File: config.mk
export PLATFORM = asap7
export DESIGN_NAME = wb_stage
export DESIGN_NICKNAME = d
export VERILOG_FILES = /design/src/rtl/wb_stage.sv
export SDC_FILE = /design/constraint.sdc
export NUM_CORES = 1
export LEC_CHECK = 0
export BUFFER_PORTS_ARGS = -buffer_cell BUFx2_ASAP7_75t_R
export CAP_MARGIN = 15
export CORE_MARGIN = 1.2
export CORE_UTILIZATION = 50
export CORNER = TC
export CTS_BUF_LIST = BUFx2_ASAP7_75t_R BUFx4_ASAP7_75t_R BUFx8_ASAP7_75t_R
export DETAILED_ROUTE_END_ITERATION = 16
export PLACE_DENSITY = 0.81
export SYNTH_ARGS = -nofsm -noshare
export SYNTH_HDL_FRONTEND = slang
export SYNTH_SLANG_ARGS = --single-unit
File: constraint.sdc
# times in ps, capacitances in fF
create_clock -name clk -period 755 [get_ports clk]
set_clock_uncertainty 10 [all_clocks]
set_input_delay 37.75 -clock clk [delete_from_list [all_inputs] [get_ports clk]]
set_output_delay 37.75 -clock clk [all_outputs]
set_load 0.5 [all_outputs]
File: src/rtl/wb_stage.sv
// MEM/WB register and write-back select; an LDW is split into two register-file writes.
// Latency: accept at edge N drives WR/R_dest/WBData in cycle N+1. A legal LDW holds in_ready low for one cycle.
// Optional build macro WB_RETIRE_CNT_EN adds retire_cnt, a count of retired writers.
module wb_stage #(
    parameter int DW     = 32,
    parameter int AW     = 5,
    parameter int PC_REG = 30
) (
    input  logic          clk,
    input  logic          rst,
    input  logic          in_valid,
    output logic          in_ready,
    input  logic [AW-1:0] in_rd,
    input  logic [1:0]    in_wb_sel,
    input  logic          in_is_ldw,
    input  logic [DW-1:0] in_alu,
    input  logic [DW-1:0] in_mem,
    input  logic [DW-1:0] in_mem_hi,
    input  logic [DW-1:0] in_pc,
`ifdef WB_RETIRE_CNT_EN
    output logic [31:0]   retire_cnt,
`endif
    output logic          WR,
    output logic [AW-1:0] R_dest,
    output logic [DW-1:0] WBData,
    output logic          ldw_err
);

    typedef enum logic {IDLE, HI} state_t;

    typedef struct packed {
        logic [AW-1:0] rd;
        logic [DW-1:0] dat;
    } hi_t;

    localparam logic [1:0] SEL_NONE = 2'b00;
    localparam logic [1:0] SEL_ALU  = 2'b01;
    localparam logic [1:0] SEL_MEM  = 2'b10;
    localparam logic [1:0] SEL_CALL = 2'b11;
    localparam logic [AW-1:0] PC_IDX = AW'(PC_REG);

    state_t        state, state_nxt;
    hi_t           hi_q, hi_nxt;
    logic          wr_nxt;
    logic [AW-1:0] rd_nxt;
    logic [DW-1:0] dat_nxt;
    logic          err_nxt;

    logic accept;
    logic ldw_sel;
    logic ldw_ok;
    logic ldw_bad;
    logic wr_mask_ok;

    assign in_ready   = (state == IDLE);
    assign accept     = in_valid && in_ready;
    // in_is_ldw only means something for a memory-result instruction
    assign ldw_sel    = in_is_ldw && (in_wb_sel == SEL_MEM);
    assign ldw_ok     = ldw_sel && !in_rd[0] && (in_rd != PC_IDX);
    assign ldw_bad    = ldw_sel && !ldw_ok;
    assign wr_mask_ok = (in_wb_sel != SEL_NONE) && (in_rd != '0) && (in_rd != PC_IDX);

    always_comb begin
        state_nxt = state;
        hi_nxt    = hi_q;
        wr_nxt    = 1'b0;
        rd_nxt    = R_dest;
        dat_nxt   = WBData;
        err_nxt   = 1'b0;
        case (state)
            IDLE: begin
                if (accept) begin
                    wr_nxt  = wr_mask_ok;
                    rd_nxt  = in_rd;
                    err_nxt = ldw_bad;
                    case (in_wb_sel)
                        SEL_ALU:  dat_nxt = in_alu;
                        SEL_MEM:  dat_nxt = in_mem;
                        SEL_CALL: dat_nxt = in_pc + DW'(1);
                        default:  dat_nxt = WBData;
                    endcase
                    if (ldw_ok) begin
                        hi_nxt.rd  = in_rd + AW'(1);
                        hi_nxt.dat = in_mem_hi;
                        state_nxt  = HI;
                    end
                end
            end
            HI: begin
                // Destination is odd and below PC_REG here, so the write is never masked
                wr_nxt    = 1'b1;
                rd_nxt    = hi_q.rd;
                dat_nxt   = hi_q.dat;
                state_nxt = IDLE;
            end
            default: state_nxt = IDLE;
        endcase
    end

    always_ff @(posedge clk) begin
        if (rst) begin
            state   <= IDLE;
            hi_q    <= '0;
            WR      <= 1'b0;
            R_dest  <= '0;
            WBData  <= '0;
            ldw_err <= 1'b0;
        end else begin
            state   <= state_nxt;
            hi_q    <= hi_nxt;
            WR      <= wr_nxt;
            R_dest  <= rd_nxt;
            WBData  <= dat_nxt;
            ldw_err <= err_nxt;
        end
    end

`ifdef WB_RETIRE_CNT_EN
    always_ff @(posedge clk) begin
        if (rst) begin
            retire_cnt <= '0;
        end else if (accept && (in_wb_sel != SEL_NONE)) begin
            retire_cnt <= retire_cnt + 32'd1;
        end
    end
`endif

endmodule
# ---- After elaboration in Yosys (flattened, before gate mapping)
# Cells that the tools add are included.
dict set report op_classes {
  bitwise 2
  n_mux 10
  eq_ne 6
  n_addsub 2
  n_reduce_logical 14
}
# cell n
set ops {}
lappend ops {{case mux 32 bit (3 select lines)} 1}
lappend ops {{case mux 32 bit (2 select lines)} 1}
lappend ops {{adder 32 x 1 -> 32 bit (second input constant)} 1}
lappend ops {{2-to-1 mux 32 bit} 1}
lappend ops {{case mux 5 bit (2 select lines)} 1}
lappend ops {{logical AND 1 bit} 7}
lappend ops {{adder 5 x 1 -> 5 bit (second input constant)} 1}
lappend ops {{2-to-1 mux 5 bit} 1}
lappend ops {{!= test 5 bit (second input constant)} 1}
lappend ops {{nonzero test 5 bit} 1}
lappend ops {{== test 2 bit (second input constant)} 2}
lappend ops {{!= test 4 x 1 -> 1 bit (second input constant)} 1}
lappend ops {{case mux 1 bit (2 select lines)} 2}
lappend ops {{2-to-1 mux 1 bit} 3}
lappend ops {{AND reduction 3 bit} 1}
lappend ops {{OR reduction 3 bit} 1}
lappend ops {{== test 2 x 1 -> 1 bit (second input constant)} 1}
lappend ops {{zero test 1 bit} 2}
lappend ops {{!= test 2 x 1 -> 1 bit (second input constant)} 1}
lappend ops {{NOT 1 bit} 2}
lappend ops {{AND reduction 2 bit} 1}
lappend ops {{nonzero test 2 bit} 1}
dict set report totals {
  register_bits 77
  wordCells 41
  out_inout_bits 40
  inputBits 139
}

# ---- Depth between registers and ports, before layout
# Gate-level depths: netlist (run 1).
dict set report logic_depth {
  depth_word 7
  ltp_mapped 9
  depth_no_buf 6
}

# ---- Least setup slack after synthesis (run 1)
# Ideal clock, no wire load.
dict set report synth_timing {
  path_type {flip-flop to flip-flop}
  from {register state}
  to {register hi_q[18] in the netlist's numbering}
  path_stages_with_launch 9
  path_buffers 3
  period_less_slack_ps 302.4
  arrival_time_ps 272.3
  required_ps 724.9
  setup_slack_ps 452.6
  setup_time_ps 20.1
  cell_sequence {DFFHQNx1 -> BUFx2 -> AND2x2 -> AND4x2 -> NAND2x1 -> BUFx3 -> BUFx4f -> NAND2x1 -> OA211x2}
}
dict set report synth_via {
  elab_chain_cells 3
}
# element line
set synth_rtl {}
lappend synth_rtl {{start, declared} 42} ;# state_t state, state_nxt;
lappend synth_rtl {{start signal, assigned} 109} ;# state <= state_nxt;
lappend synth_rtl {{NOT 1 bit (no source line) *} --}
lappend synth_rtl {{logical AND 1 bit} 56} ;# assign accept = in_valid && in_ready;
lappend synth_rtl {{AND reduction 3 bit (no source line) *} --}
lappend synth_rtl {{end signal, assigned} 110} ;# hi_q <= hi_nxt;
lappend synth_rtl {{end, declared} 43} ;# hi_t hi_q, hi_nxt;
# Every way passes the cells marked *; elsewhere a longest branch is shown, timed or not.
# A chain may end at the register's enable or synchronous reset.

# ---- Worst setup path after layout (run 1)
dict set report layout_timing {
  from {register state}
  to {register WBData[2]}
}
dict set report layout_via {
  elab_chain_cells 4
  elab_cells_between_ends 6
  classes_between {2 x eq/ne; 1 x mux; 1 x bitwise; 2 x reduce/logical}
}
# element line
set layout_rtl {}
lappend layout_rtl {{NOT 1 bit (no source line)} --}
lappend layout_rtl {{logical AND 1 bit} 56}
lappend layout_rtl {{!= test 2 x 1 -> 1 bit (no source line)} --}
lappend layout_rtl {{AND reduction 2 bit (no source line)} --}
lappend layout_rtl {{end signal, assigned} 113} ;# WBData <= dat_nxt;
lappend layout_rtl {{end, declared} 25} ;# output logic [DW-1:0] WBData,
# Parallel ways exist; a longest one is shown, timed or not.

==> metrics.md, run 1 <==
| Metric | Value |
|---|---|
| Total number of vias | 6067 |
| Count of cell types in the netlist | 35 |
| Setup_tns | 0 ps |
| Syn_area_per_cell | 0.1275 um2 |
| Post-Syn Instances | 530 |
| Multi-input logic area | 39.38 um2 |
| Adder-Cell Fraction of Synth Area | 0% |
| Syn. warnings | 1 |
| Number of global-route vias before repair | 5596 |
| Sequential cell area | 22.47 um2 |
| Period utilization | 53.22% |
| DRC errors left | 0 |
| Global-route wire length before repair | 2766 um |
| Syn Nets | 669 |
| CTS H-Tree Depth | 3 |
| Core outline area | 131.0 um2 |
| Pins Over Slew Limit | 0 |
| Row cnt | 42 |
| Pleak | 68.91 nW |
| Switching power | 0.07405 mW |
| Post-synthesis compound-gate area fraction | 31.15% |
| Logic gate share of total power | 24.6% |
| Minimum clock period | 401.8 ps |
| Cell area after layout | 84.07 um2 |
| Placed Cells | 754 |
| Share of cells above drive strength 1 | 47.91% |
| Simple-Gate Fraction of Synth Area | 20.87% |
| CP required | 805 ps |
| Maxcap violations | 0 |
| Io pins | 179 |
| Sw frac | 27.34% |
| Synth cell count leaders | 77 x DFFHQNx1, 57 x INVx1, 53 x OA211x2 |
| Min-delay worst type | input port to flip-flop |
| Detailed placement HPWL | 1380 um |
| Area contributors post-synth | DFFHQNx1 33%, OA211x2 9.2%, AO221x1 7.1% |
| Ant diodes | 0 |
| Leading area contributor after synthesis | DFFHQNx1 |
| DP Area | 80.12 um2 |
| Drt first pass iters | 4 |
| Asr flop ratio synth | 0% |
| Cell Area, Synth | 67.55 um2 |
| Antenna Nets Post-Route | 0 |
| Internal Power | 0.1967 mW |
| Final setup margin | 353.2 ps |
| P&R area growth vs syn | 24.46% |
| Sink Count | 77 |
| Port bufs | 178 |
| Largest family of logic cells by synthesized area | compound AO/OA/AOI/OAI gates |
| CTS max path bufs | 2 |
| # fillers | 677 |
| Setup Buffers After CTS | 0 |
| Via density | 7.565 |
| Gr usage total | 11.02% |
| Max Clk Rate | 2489 MHz |
| Largest net degree at the start of global routing | 66 |
| Hold Fails Final Rpt | 0 |
| CTS Root Cell | BUFx4 |
| Sequential share of power | 48.3% |
| Clock insertion delay at the later pin of the skew report | 63 ps |
| Setup CP Type | flip-flop to flip-flop |
| Routed length on M3 | 793 um |
| XOR/XNOR share of the synthesized area | 6.281% |
| Total gr overflow | 0 |
| Overall die height | 14.02 um |
| Unrepaired setup endpoints after global routing | no |
| Post-synth top flop | DFFHQNx1 |
| Die area | 196.6 um2 |
| DRT iter0 DRCs | 205 |
| M2 wire length | 657 um |
| Top-count cell post-synth | DFFHQNx1 |
| Top-area cell type share of the netlist area | 33.24% |
| Worst path arrival time | 451 ps |
| Num CTS Buffers | 9 |
| Post-Place Worst Slack | 314.7 ps |
| Type of origin of the critical path | flip-flop |
| Final #Nets | 853 |
| Clk network pwr share | 27.1% |
| Slew @ Worst Pin | 200.2 ps |
| Status | finished, final reports clean |
| Layout Cells excl Fill | 802 |
| Slew headroom | 37.43% |
| CTS tree | built |
| Routed Wire Length | 1812 um |
| Die Wd | 14.02 um |
| Wire per inst | 2.259 um |
| Pwr Total | 0.2708 mW |
| M4 WL | 246 um |
| Flops & latches, synth | 77 |
| Clock transition at path regs | 24 ps |
| Initial core utilization | 51.55% |
| CTS resizes | 0 |
| VDD IR max | 1122 uV |
| # hold bufs at CTS | 33 |
| Sequential-to-total area share from yosys stat | 33.24% |
| Power per Cell Area | 3221 nW/um2 |
| Placer Congestion | 0.5753 |
| CP max FO | 45 |
| Final setup fails | 0 |
| CP endpoint kind | flip-flop |
## cell usage in the layout (no fill, tap or decap)
cell type / Yosys / final
AOI21x1: 15 / 15
AO221x1: 33 / 33
NAND2x1: 44 / 44
AO32x2: 1 / 1
OA31x2: 1 / 1
BUFx8: 0 / 2
BUFx3: 1 / 3
BUFx2: 37 / 211
OAI21x1: 12 / 12
NOR2x1: 8 / 8
OAI22x1: 1 / 1
AND3x2: 3 / 3
OR3x1: 6 / 6
OA21x2: 11 / 11
AO21x1: 37 / 37
OR2x2: 1 / 1
AOI211x1: 7 / 7
XOR2x2: 12 / 12
BUFx4: 0 / 9
INVx3: 0 / 1
AO32x1: 2 / 2
AND2x4: 1 / 1
INVx2: 1 / 5
DFFHQNx1: 77 / 76
AND5x1: 8 / 8
XOR2x1: 5 / 5
OR4x1: 1 / 1
DFFHQNx2: 0 / 1
AND4x1: 13 / 13
AND3x1: 47 / 47
INVx1: 57 / 55
AND5x2: 1 / 1
INVx4: 0 / 1
AND4x2: 5 / 5
AOI22x1: 4 / 4
AND2x2: 13 / 13
OA211x2: 53 / 53
XNOR2x2: 9 / 9
## layer usage
layer / global-route usage, % / share of wire [%]
M2: 25.60 / 36
M3: 19.89 / 44
M4: 3.948 / 14
M5: 4.740 / 6.3
M6: 0 / 0
M7: 0 / 0
## path summary, 6_finish.rpt
kind | startpoint | to | slack [ps] | cells after the start
worst max-delay path | state | WBData[2] | 353 | 6
worst min-delay path | in_rd[0] | ldw_err | 3 | 2
worst max register to register | state | WBData[2] | 353 | 6
worst min register to register | hi_q[34] | R_dest[2] | 46 | 1
## registers in the layout (all words and copies together) (netlist names)
| name | flops |
|---|---|
| WBData | 32 |
| R_dest | 5 |
| state | 1 |
| ldw_err | 1 |
| WR | 1 |
| hi_q | 37 |
## metrics by stage
step | util (%) | hold slack [ps]
after global placement | 61.14 | 46.20
after CTS | 64.15 | 2.017
after global routing | 64.15 | 0.2368
after detailed placement | 61.14 | 46.74
after floorplan | - | 44.36
final | 64.15 | 2.738
## power by group through the flow
| stage | registers, mW | logic [mW] | clock network, mW |
|---|---|---|---|
| global route | 0.131 | 0.0699 | 0.0770 |
| finish | 0.131 | 0.0666 | 0.0733 |
| CTS | 0.131 | 0.0664 | 0.0735 |
| floorplan | 0.135 | 0.0399 | 0 |
| detailed placement | 0.136 | 0.0634 | 0 |
| global placement | 0.136 | 0.0629 | 0 |
## logic make-up (layout without fill, tap and decap cells)
group	Yosys count	count (layout)
and+or+nand+nor	151	151
AOI/OAI and AO/OA	177	177
DFF	77	77
xor gates and xnor gates	26	26
buffers and inverters	99	287
## critical path, stage by stage, from the launching register on
cell	delay, ps
DFFHQNx2	59
BUFx3	63
INVx2	104
AO221x1	55
AO21x1	23
OA211x2	37
OA21x2	24
## area by class of cell
type | instances | share of cell area [%]
Clock buffer | 11 | 1.509
Clock inverter | 4 | 0.3295
Inverter | 58 | 3.070
Multi-Input combinational cell | 354 | 46.84
Sequential cell | 77 | 26.73
Tap cell | 84 | 2.914
Timing Repair Buffer | 214 | 18.61
Power figures use the tool's default switching activity.
==> run 2, diff against run 1 <==
clock period = 410 ps   (was 755 ps; I/O delays follow)
==> run 2 against run 1 <==
  * Via count is 4.8% higher
  * Non-clock buffer count rose by 52
  * Flip-flop and latch count unchanged
  * Wire length is 4.9% higher
  * Global-route usage grew 0.54 points
  * Combinational power grew 97%
  * Critical path type unchanged
  * Highest routed layer unchanged
==> metrics.md, run 2 (same netlist as run 1, synthesis figures left out) <==
| Metric | Value |
|---|---|
| Via density | 7.456 (was 7.565) |
| CTS max path bufs | 2 (unchanged) |
| Final setup fails | 0 (unchanged) |
| # fillers | 662 (was 677) |
| CP max FO | 24 (was 45) |
| Initial core utilization | 51.55% (unchanged) |
| Clock insertion delay at the later pin of the skew report | 63 ps (about the same) |
| Biggest register | hi_q (unchanged) |
| CTS Root Cell | BUFx4 (unchanged) |
| Total number of vias | 6360 (was 6067) |
| Cell area after layout | 88.02 um2 (was 84.07 um2) |
| Crit Reg-Reg Endpoint | WBData[19] (was WBData[2]) |
| VDD IR max | 1874 uV (was 1122 uV) |
| Io pins | 179 (unchanged) |
| RR Startpoint | state (unchanged) |
| Most Crowded Layer GR | M2 (unchanged) |
| Core outline area | 131.0 um2 (unchanged) |
| Setup Buffers After CTS | 0 (unchanged) |
| Routed Wire Length | 1900 um (was 1812 um) |
| Most frequent cells in the layout | 260 x BUFx2, 76 x DFFHQNx1, 55 x INVx1, 53 x OA211x2, 47 x AND3x1 (was 211 x BUFx2, 76 x DFFHQNx1, 55 x INVx1, 53 x OA211x2, 47 x AND3x1) |
| Port bufs | 178 (unchanged) |
| Status | finished, final reports clean (unchanged) |
| Maxcap violations | 0 (unchanged) |
| Clock transition at path regs | 23 ps (was 24 ps) |
| CP required | 460 ps (was 805 ps) |
| Largest net degree at the start of global routing | 47 (was 66) |
| Global-route wire length before repair | 2918 um (was 2766 um) |
| Drt first pass iters | 4 (unchanged) |
| Overall die height | 14.02 um (unchanged) |
| CTS resizes | 0 (unchanged) |
| Post-Place Worst Slack | 81.28 ps (was 314.7 ps) |
| Hold Startpoint | in_mem[16] (was in_rd[0]) |
| Gr usage total | 11.56% (was 11.02%) |
| DRT iter0 DRCs | 199 (was 205) |
| P&R area growth vs syn | 30.30% (was 24.46%) |
| Pwr Total | 0.5120 mW (was 0.2708 mW) |
| CP endpoint kind | flip-flop (unchanged) |
| Share of cells above drive strength 1 | 51.37% (was 47.91%) |
| Most common cell after layout, fill and taps aside | BUFx2 (unchanged) |
| CP max stage delay | 64 ps (was 104 ps) |
| M4 Usage GRT | 3.827% (was 3.948%) |
| Type of origin of the critical path | flip-flop (unchanged) |
| M2 Track Usage GR | 26.50% (was 25.60%) |
| Hold_ws | 1.669 ps (was 2.738 ps) |
| Sink Count | 77 (unchanged) |
| Ant diodes | 0 (unchanged) |
| Die area | 196.6 um2 (unchanged) |
| Power per Cell Area | 5817 nW/um2 (was 3221 nW/um2) |
| DRC errors left | 0 (unchanged) |
| Wire per inst | 2.227 um (was 2.259 um) |
| Slew headroom | 39.80% (was 37.43%) |
| M3 Usage GRT | 21.60% (was 19.89%) |
| Detailed placement HPWL | 1438 um (was 1380 um) |
| Hold Path End | WBData[16] (was ldw_err) |
| Period utilization | 81.62% (was 53.22%) |
| Unrepaired setup endpoints after global routing | no (unchanged) |
| Largest regs | hi_q x37, WBData x32, R_dest x5 (unchanged) |
| Pins Over Slew Limit | 0 (unchanged) |
| Layout Cells excl Fill | 853 (was 802) |
| Total gr overflow | 0 (unchanged) |
| Hold Fails Final Rpt | 0 (unchanged) |
| Worst hold path cell count | 4 (was 2) |
| Setup_tns | 0 ps (unchanged) |
| Max Clk Rate | 2988 MHz (was 2489 MHz) |
| Num CTS Buffers | 9 (unchanged) |
| Setup CP Type | flip-flop to flip-flop (unchanged) |
| Minimum clock period | 334.7 ps (was 401.8 ps) |
| Placer Congestion | 0.5651 (was 0.5753) |
| CP Cell Sequence | AND2x2 > OAI21x1 > BUFx3 > AO221x1 > AO21x1 > AND3x1 (was BUFx3 > INVx2 > AO221x1 > AO21x1 > OA211x2 > OA21x2) |
| CTS tree | built (unchanged) |
| Final #Nets | 905 (was 853) |
| Worst path arrival time | 384 ps (was 451 ps) |
| Crit-path slowest cell | DFFHQNx2 (was INVx2) |
| # hold bufs at CTS | 80 (was 33) |
| Number of global-route vias before repair | 5904 (was 5596) |
| Reg2reg path depth | 6 (unchanged) |
| R2r setup slk | 75 ps (was 353 ps) |
| Final Core Density | 67.17% (was 64.15%) |
| Die Wd | 14.02 um (unchanged) |
| CTS H-Tree Depth | 3 (unchanged) |
| Final setup margin | 75.34 ps (was 353.2 ps) |
| Min-delay worst type | input port to flip-flop (unchanged) |
| DP Area | 80.53 um2 (was 80.12 um2) |
| Max reg flops | 37 (unchanged) |
| Slew @ Worst Pin | 192.7 ps (was 200.2 ps) |
| Placed Cells | 758 (was 754) |
| CP delay by family, top | compound AO/OA/AOI/OAI gates (was buffers and inverters) |
| Pleak | 73.21 nW (was 68.91 nW) |
| Buf/Inv on CP | 1 (was 2) |
| Row cnt | 42 (unchanged) |
| Antenna Nets Post-Route | 0 (unchanged) |
run 2: cell types whose count changed in the layout (fill, tap and decap cells not counted):
cell,before,now
BUFx2,211,260
BUFx8,2,3
BUFx6f,0,1
INVx2,5,3
INVx4,1,0
BUFx3,3,6
run 2: tightest hold or removal path, stage by stage:
cell	delay, ps
BUFx2	15
AO221x1	23
AO21x1	17
AND3x1	15
run 2: where the power goes:
part	switching [mW]	internal [mW]
Clock	0.0723	0.0671
Combinational	0.0571	0.0741
Sequential	0.00620	0.235
run 2: area by class of cell:
cell class,count,area [um2],share of cell area [%]
flip-flops and latches,77,22.47,25.53
inverters,58,2.581,2.932
clock buffers,13,1.516,1.723
clock inverters,1,0.07290,0.08282
repair buffers,266,19.55,22.21
well taps,84,2.449,2.783
multi-input cells,354,39.38,44.74
run 2: how the worst max path moves through the flow:
stage,startpoint,slack [ps],to,cells past startpoint
after floorplan,state,108,hi_q[18],8
after global placement,in_wb_sel[0],88,hi_q[7],8
after detailed placement,in_wb_sel[0],81,hi_q[20],8
after CTS,state,88,WBData[19],6
after global routing,state,71,WBData[19],6
final,state,75,WBData[19],6
run 2: metal layers:
metal	up-vias	wire length (um)
M1	2393	-
M2	3254	645
M3	604	858
M4	109	276
M5	0	119
M6	0	0
M7	-	0
==> run 3, diff against run 2 <==
CORE_UTILIZATION = 48   (was 50)
clock period = 280 ps   (was 410 ps; I/O delays follow)
==> run 3 against run 2 <==
  * Critical path depth stayed put
  * Wire length up 2.9%
  * Clock power increased by 50%
  * Sequential share of layout area is 1.7 points lower
  * Non-clock buffer count up 71
  * Register-to-register slack worse by 68 ps
  * Worst setup slack got worse by 68 ps
  * Largest cell class unchanged
==> metrics.md, run 3 (same netlist as run 1, synthesis figures left out) <==
| Metric | Value |
|---|---|
| Sink Count | 77 (unchanged) |
| Max reg flops | 37 (unchanged) |
| Worst path arrival time | 314 ps (was 384 ps) |
| Slew @ Worst Pin | 89.32 ps (was 192.7 ps) |
| Total number of vias | 6575 (was 6360) |
| Placed Cells | 794 (was 758) |
| CTS max path bufs | 2 (unchanged) |
| Type of origin of the critical path | flip-flop (unchanged) |
| Biggest register | hi_q (unchanged) |
| Unrepaired setup endpoints after global routing | no (unchanged) |
| Routed Wire Length | 1955 um (was 1900 um) |
| VDD IR max | 3477 uV (was 1874 uV) |
| Initial core utilization | 49.42% (was 51.55%) |
| Die Wd | 14.26 um (was 14.02 um) |
| DP Area | 83.91 um2 (was 80.53 um2) |
| Maxcap violations | 0 (unchanged) |
| Clock insertion delay at the later pin of the skew report | 64 ps (was 63 ps) |
| Drt first pass iters | 6 (was 4) |
| Status | finished, final reports clean (unchanged) |
| Placer Congestion | 0.5618 (was 0.5651) |
| Most common cell after layout, fill and taps aside | BUFx2 (unchanged) |
| Pleak | 81.48 nW (was 73.21 nW) |
| Max Clk Rate | 3668 MHz (was 2988 MHz) |
| Antenna Nets Post-Route | 0 (unchanged) |
| Wire per inst | 2.107 um (was 2.227 um) |
| Die area | 203.4 um2 (was 196.6 um2) |
| DRC errors left | 0 (unchanged) |
| CTS H-Tree Depth | 3 (unchanged) |
| Io pins | 179 (unchanged) |
| Overall die height | 14.26 um (was 14.02 um) |
| Row cnt | 43 (was 42) |
| Global-route wire length before repair | 3094 um (was 2918 um) |
| CP required | 322 ps (was 460 ps) |
| Slew headroom | 72.09% (was 39.80%) |
| Minimum clock period | 272.7 ps (was 334.7 ps) |
| Share of cells above drive strength 1 | 55.58% (was 51.37%) |
| Reg2reg path depth | 6 (unchanged) |
| M2 wire length | 705 um (was 645 um) |
| Port bufs | 178 (unchanged) |
| Setup_tns | 0 ps (unchanged) |
| Ant diodes | 0 (unchanged) |
| Core outline area | 136.7 um2 (was 131.0 um2) |
| Most frequent cells in the layout | 294 x BUFx2, 76 x DFFHQNx1, 55 x INVx1, 53 x OA211x2, 47 x AND3x1 (was 260 x BUFx2, 76 x DFFHQNx1, 55 x INVx1, 53 x OA211x2, 47 x AND3x1) |
| Routed length on M3 | 882 um (was 858 um) |
| Total gr overflow | 0 (unchanged) |
| Clock transition at path regs | 25 ps (was 23 ps) |
| Largest net degree at the start of global routing | 46 (was 47) |
| Pins Over Slew Limit | 0 (unchanged) |
| Via density | 7.085 (was 7.456) |
| Period utilization | 97.38% (was 81.62%) |
| Final Core Density | 68.98% (was 67.17%) |
| Final #Nets | 976 (was 905) |
| CTS tree | built (unchanged) |
| R2r setup slk | 7 ps (was 75 ps) |
| Num CTS Buffers | 9 (unchanged) |
| Largest regs | hi_q x37, WBData x32, R_dest x5 (unchanged) |
| CP max FO | 27 (was 24) |
| Power per Cell Area | 8194 nW/um2 (was 5817 nW/um2) |
| Detailed placement HPWL | 1477 um (was 1438 um) |
| P&R area growth vs syn | 39.56% (was 30.30%) |
| Gr usage total | 11.53% (was 11.56%) |
| CTS Root Cell | BUFx4 (unchanged) |
| Setup CP Type | flip-flop to flip-flop (unchanged) |
| M4 WL | 255 um (was 276 um) |
| DRT iter0 DRCs | 200 (was 199) |
| CP endpoint kind | flip-flop (unchanged) |
| Min-delay worst type | input port to flip-flop (unchanged) |
| Layout Cells excl Fill | 928 (was 853) |
| Hold Fails Final Rpt | 0 (unchanged) |
| Cell area after layout | 94.27 um2 (was 88.02 um2) |
| Final setup fails | 0 (unchanged) |
| Number of global-route vias before repair | 6261 (was 5904) |
| Worst hold path cell count | 5 (was 4) |
-- run 3: cell count changes in the layout (fill, tap and decap cells not counted), moves of 2 or more --
cell and delta:
BUFx2 +34, BUFx10 +2, BUFx3 +32, BUFx6f +2
-- run 3: per-stage QoR --
step                power, mW  worst slack, ps  hold WS (ps)
floorplan              0.4729           0.2335         23.40
global placement       0.5461            7.358         39.73
detailed placement     0.5480            3.759         39.90
CTS                    0.7692            4.356       0.06588
global route           0.7916            1.692        0.2595
finish                 0.7725            7.338         1.127
-- run 3: where the power goes --
part | switching [mW] | leakage [nW] | internal (mW) | total [mW]
Sequential | 0.00914 | 17.2 | 0.344 | 0.353
Clock | 0.118 | 2.01 | 0.0896 | 0.208
Combinational | 0.0882 | 62.3 | 0.123 | 0.212
Total | 0.215 | 81.5 | 0.557 | 0.772
-- run 3: critical path, cell delays in order, from the launching register on --
cell and delay (ps):
DFFHQNx2 67, AND2x4 31, OAI21x1 25, BUFx6f 41
AO221x1 30, AO21x1 20, AND3x1 26
-- run 3: layout make-up --
cell class                 instances  area, um2
timing repair buffer             337      25.60
tap                               86      2.508
inverter                          58      2.581
fill                             686      42.40
clock buffer                      11      1.268
sequential                        77      22.47
clock inverter                     5     0.4082
multi-input combinational        354      39.44
-- run 3: worst paths after layout --
kind / start / to
max: state / WBData[20]
min: in_pc[26] / WBData[26]
max reg2reg: state / WBData[20]
min reg2reg: hi_q[36] / R_dest[4]
-- run 3: per-layer routing --
metal | GRT usage [%] | vias to the layer above | share of wire, %
M6 | 0 | 0 | 0
M4 | 3.769 | 109 | 13
M5 | 4.728 | 0 | 5.7
M7 | 0 | - | 0
M3 | 21.59 | 575 | 45
M2 | 26.35 | 3355 | 36
M1 | - | 2536 | -
-- run 3: repair_timing --
| action | in CTS | in global routing |
|---|---|---|
| endpoints found under the setup margin | 0 | 12 |
| hold buffers | 115 | 1 |
| gates resized for setup | 0 | 1 |
| setup buffers | 0 | 2 |
| hold endpoints to repair | 72 | 1 |
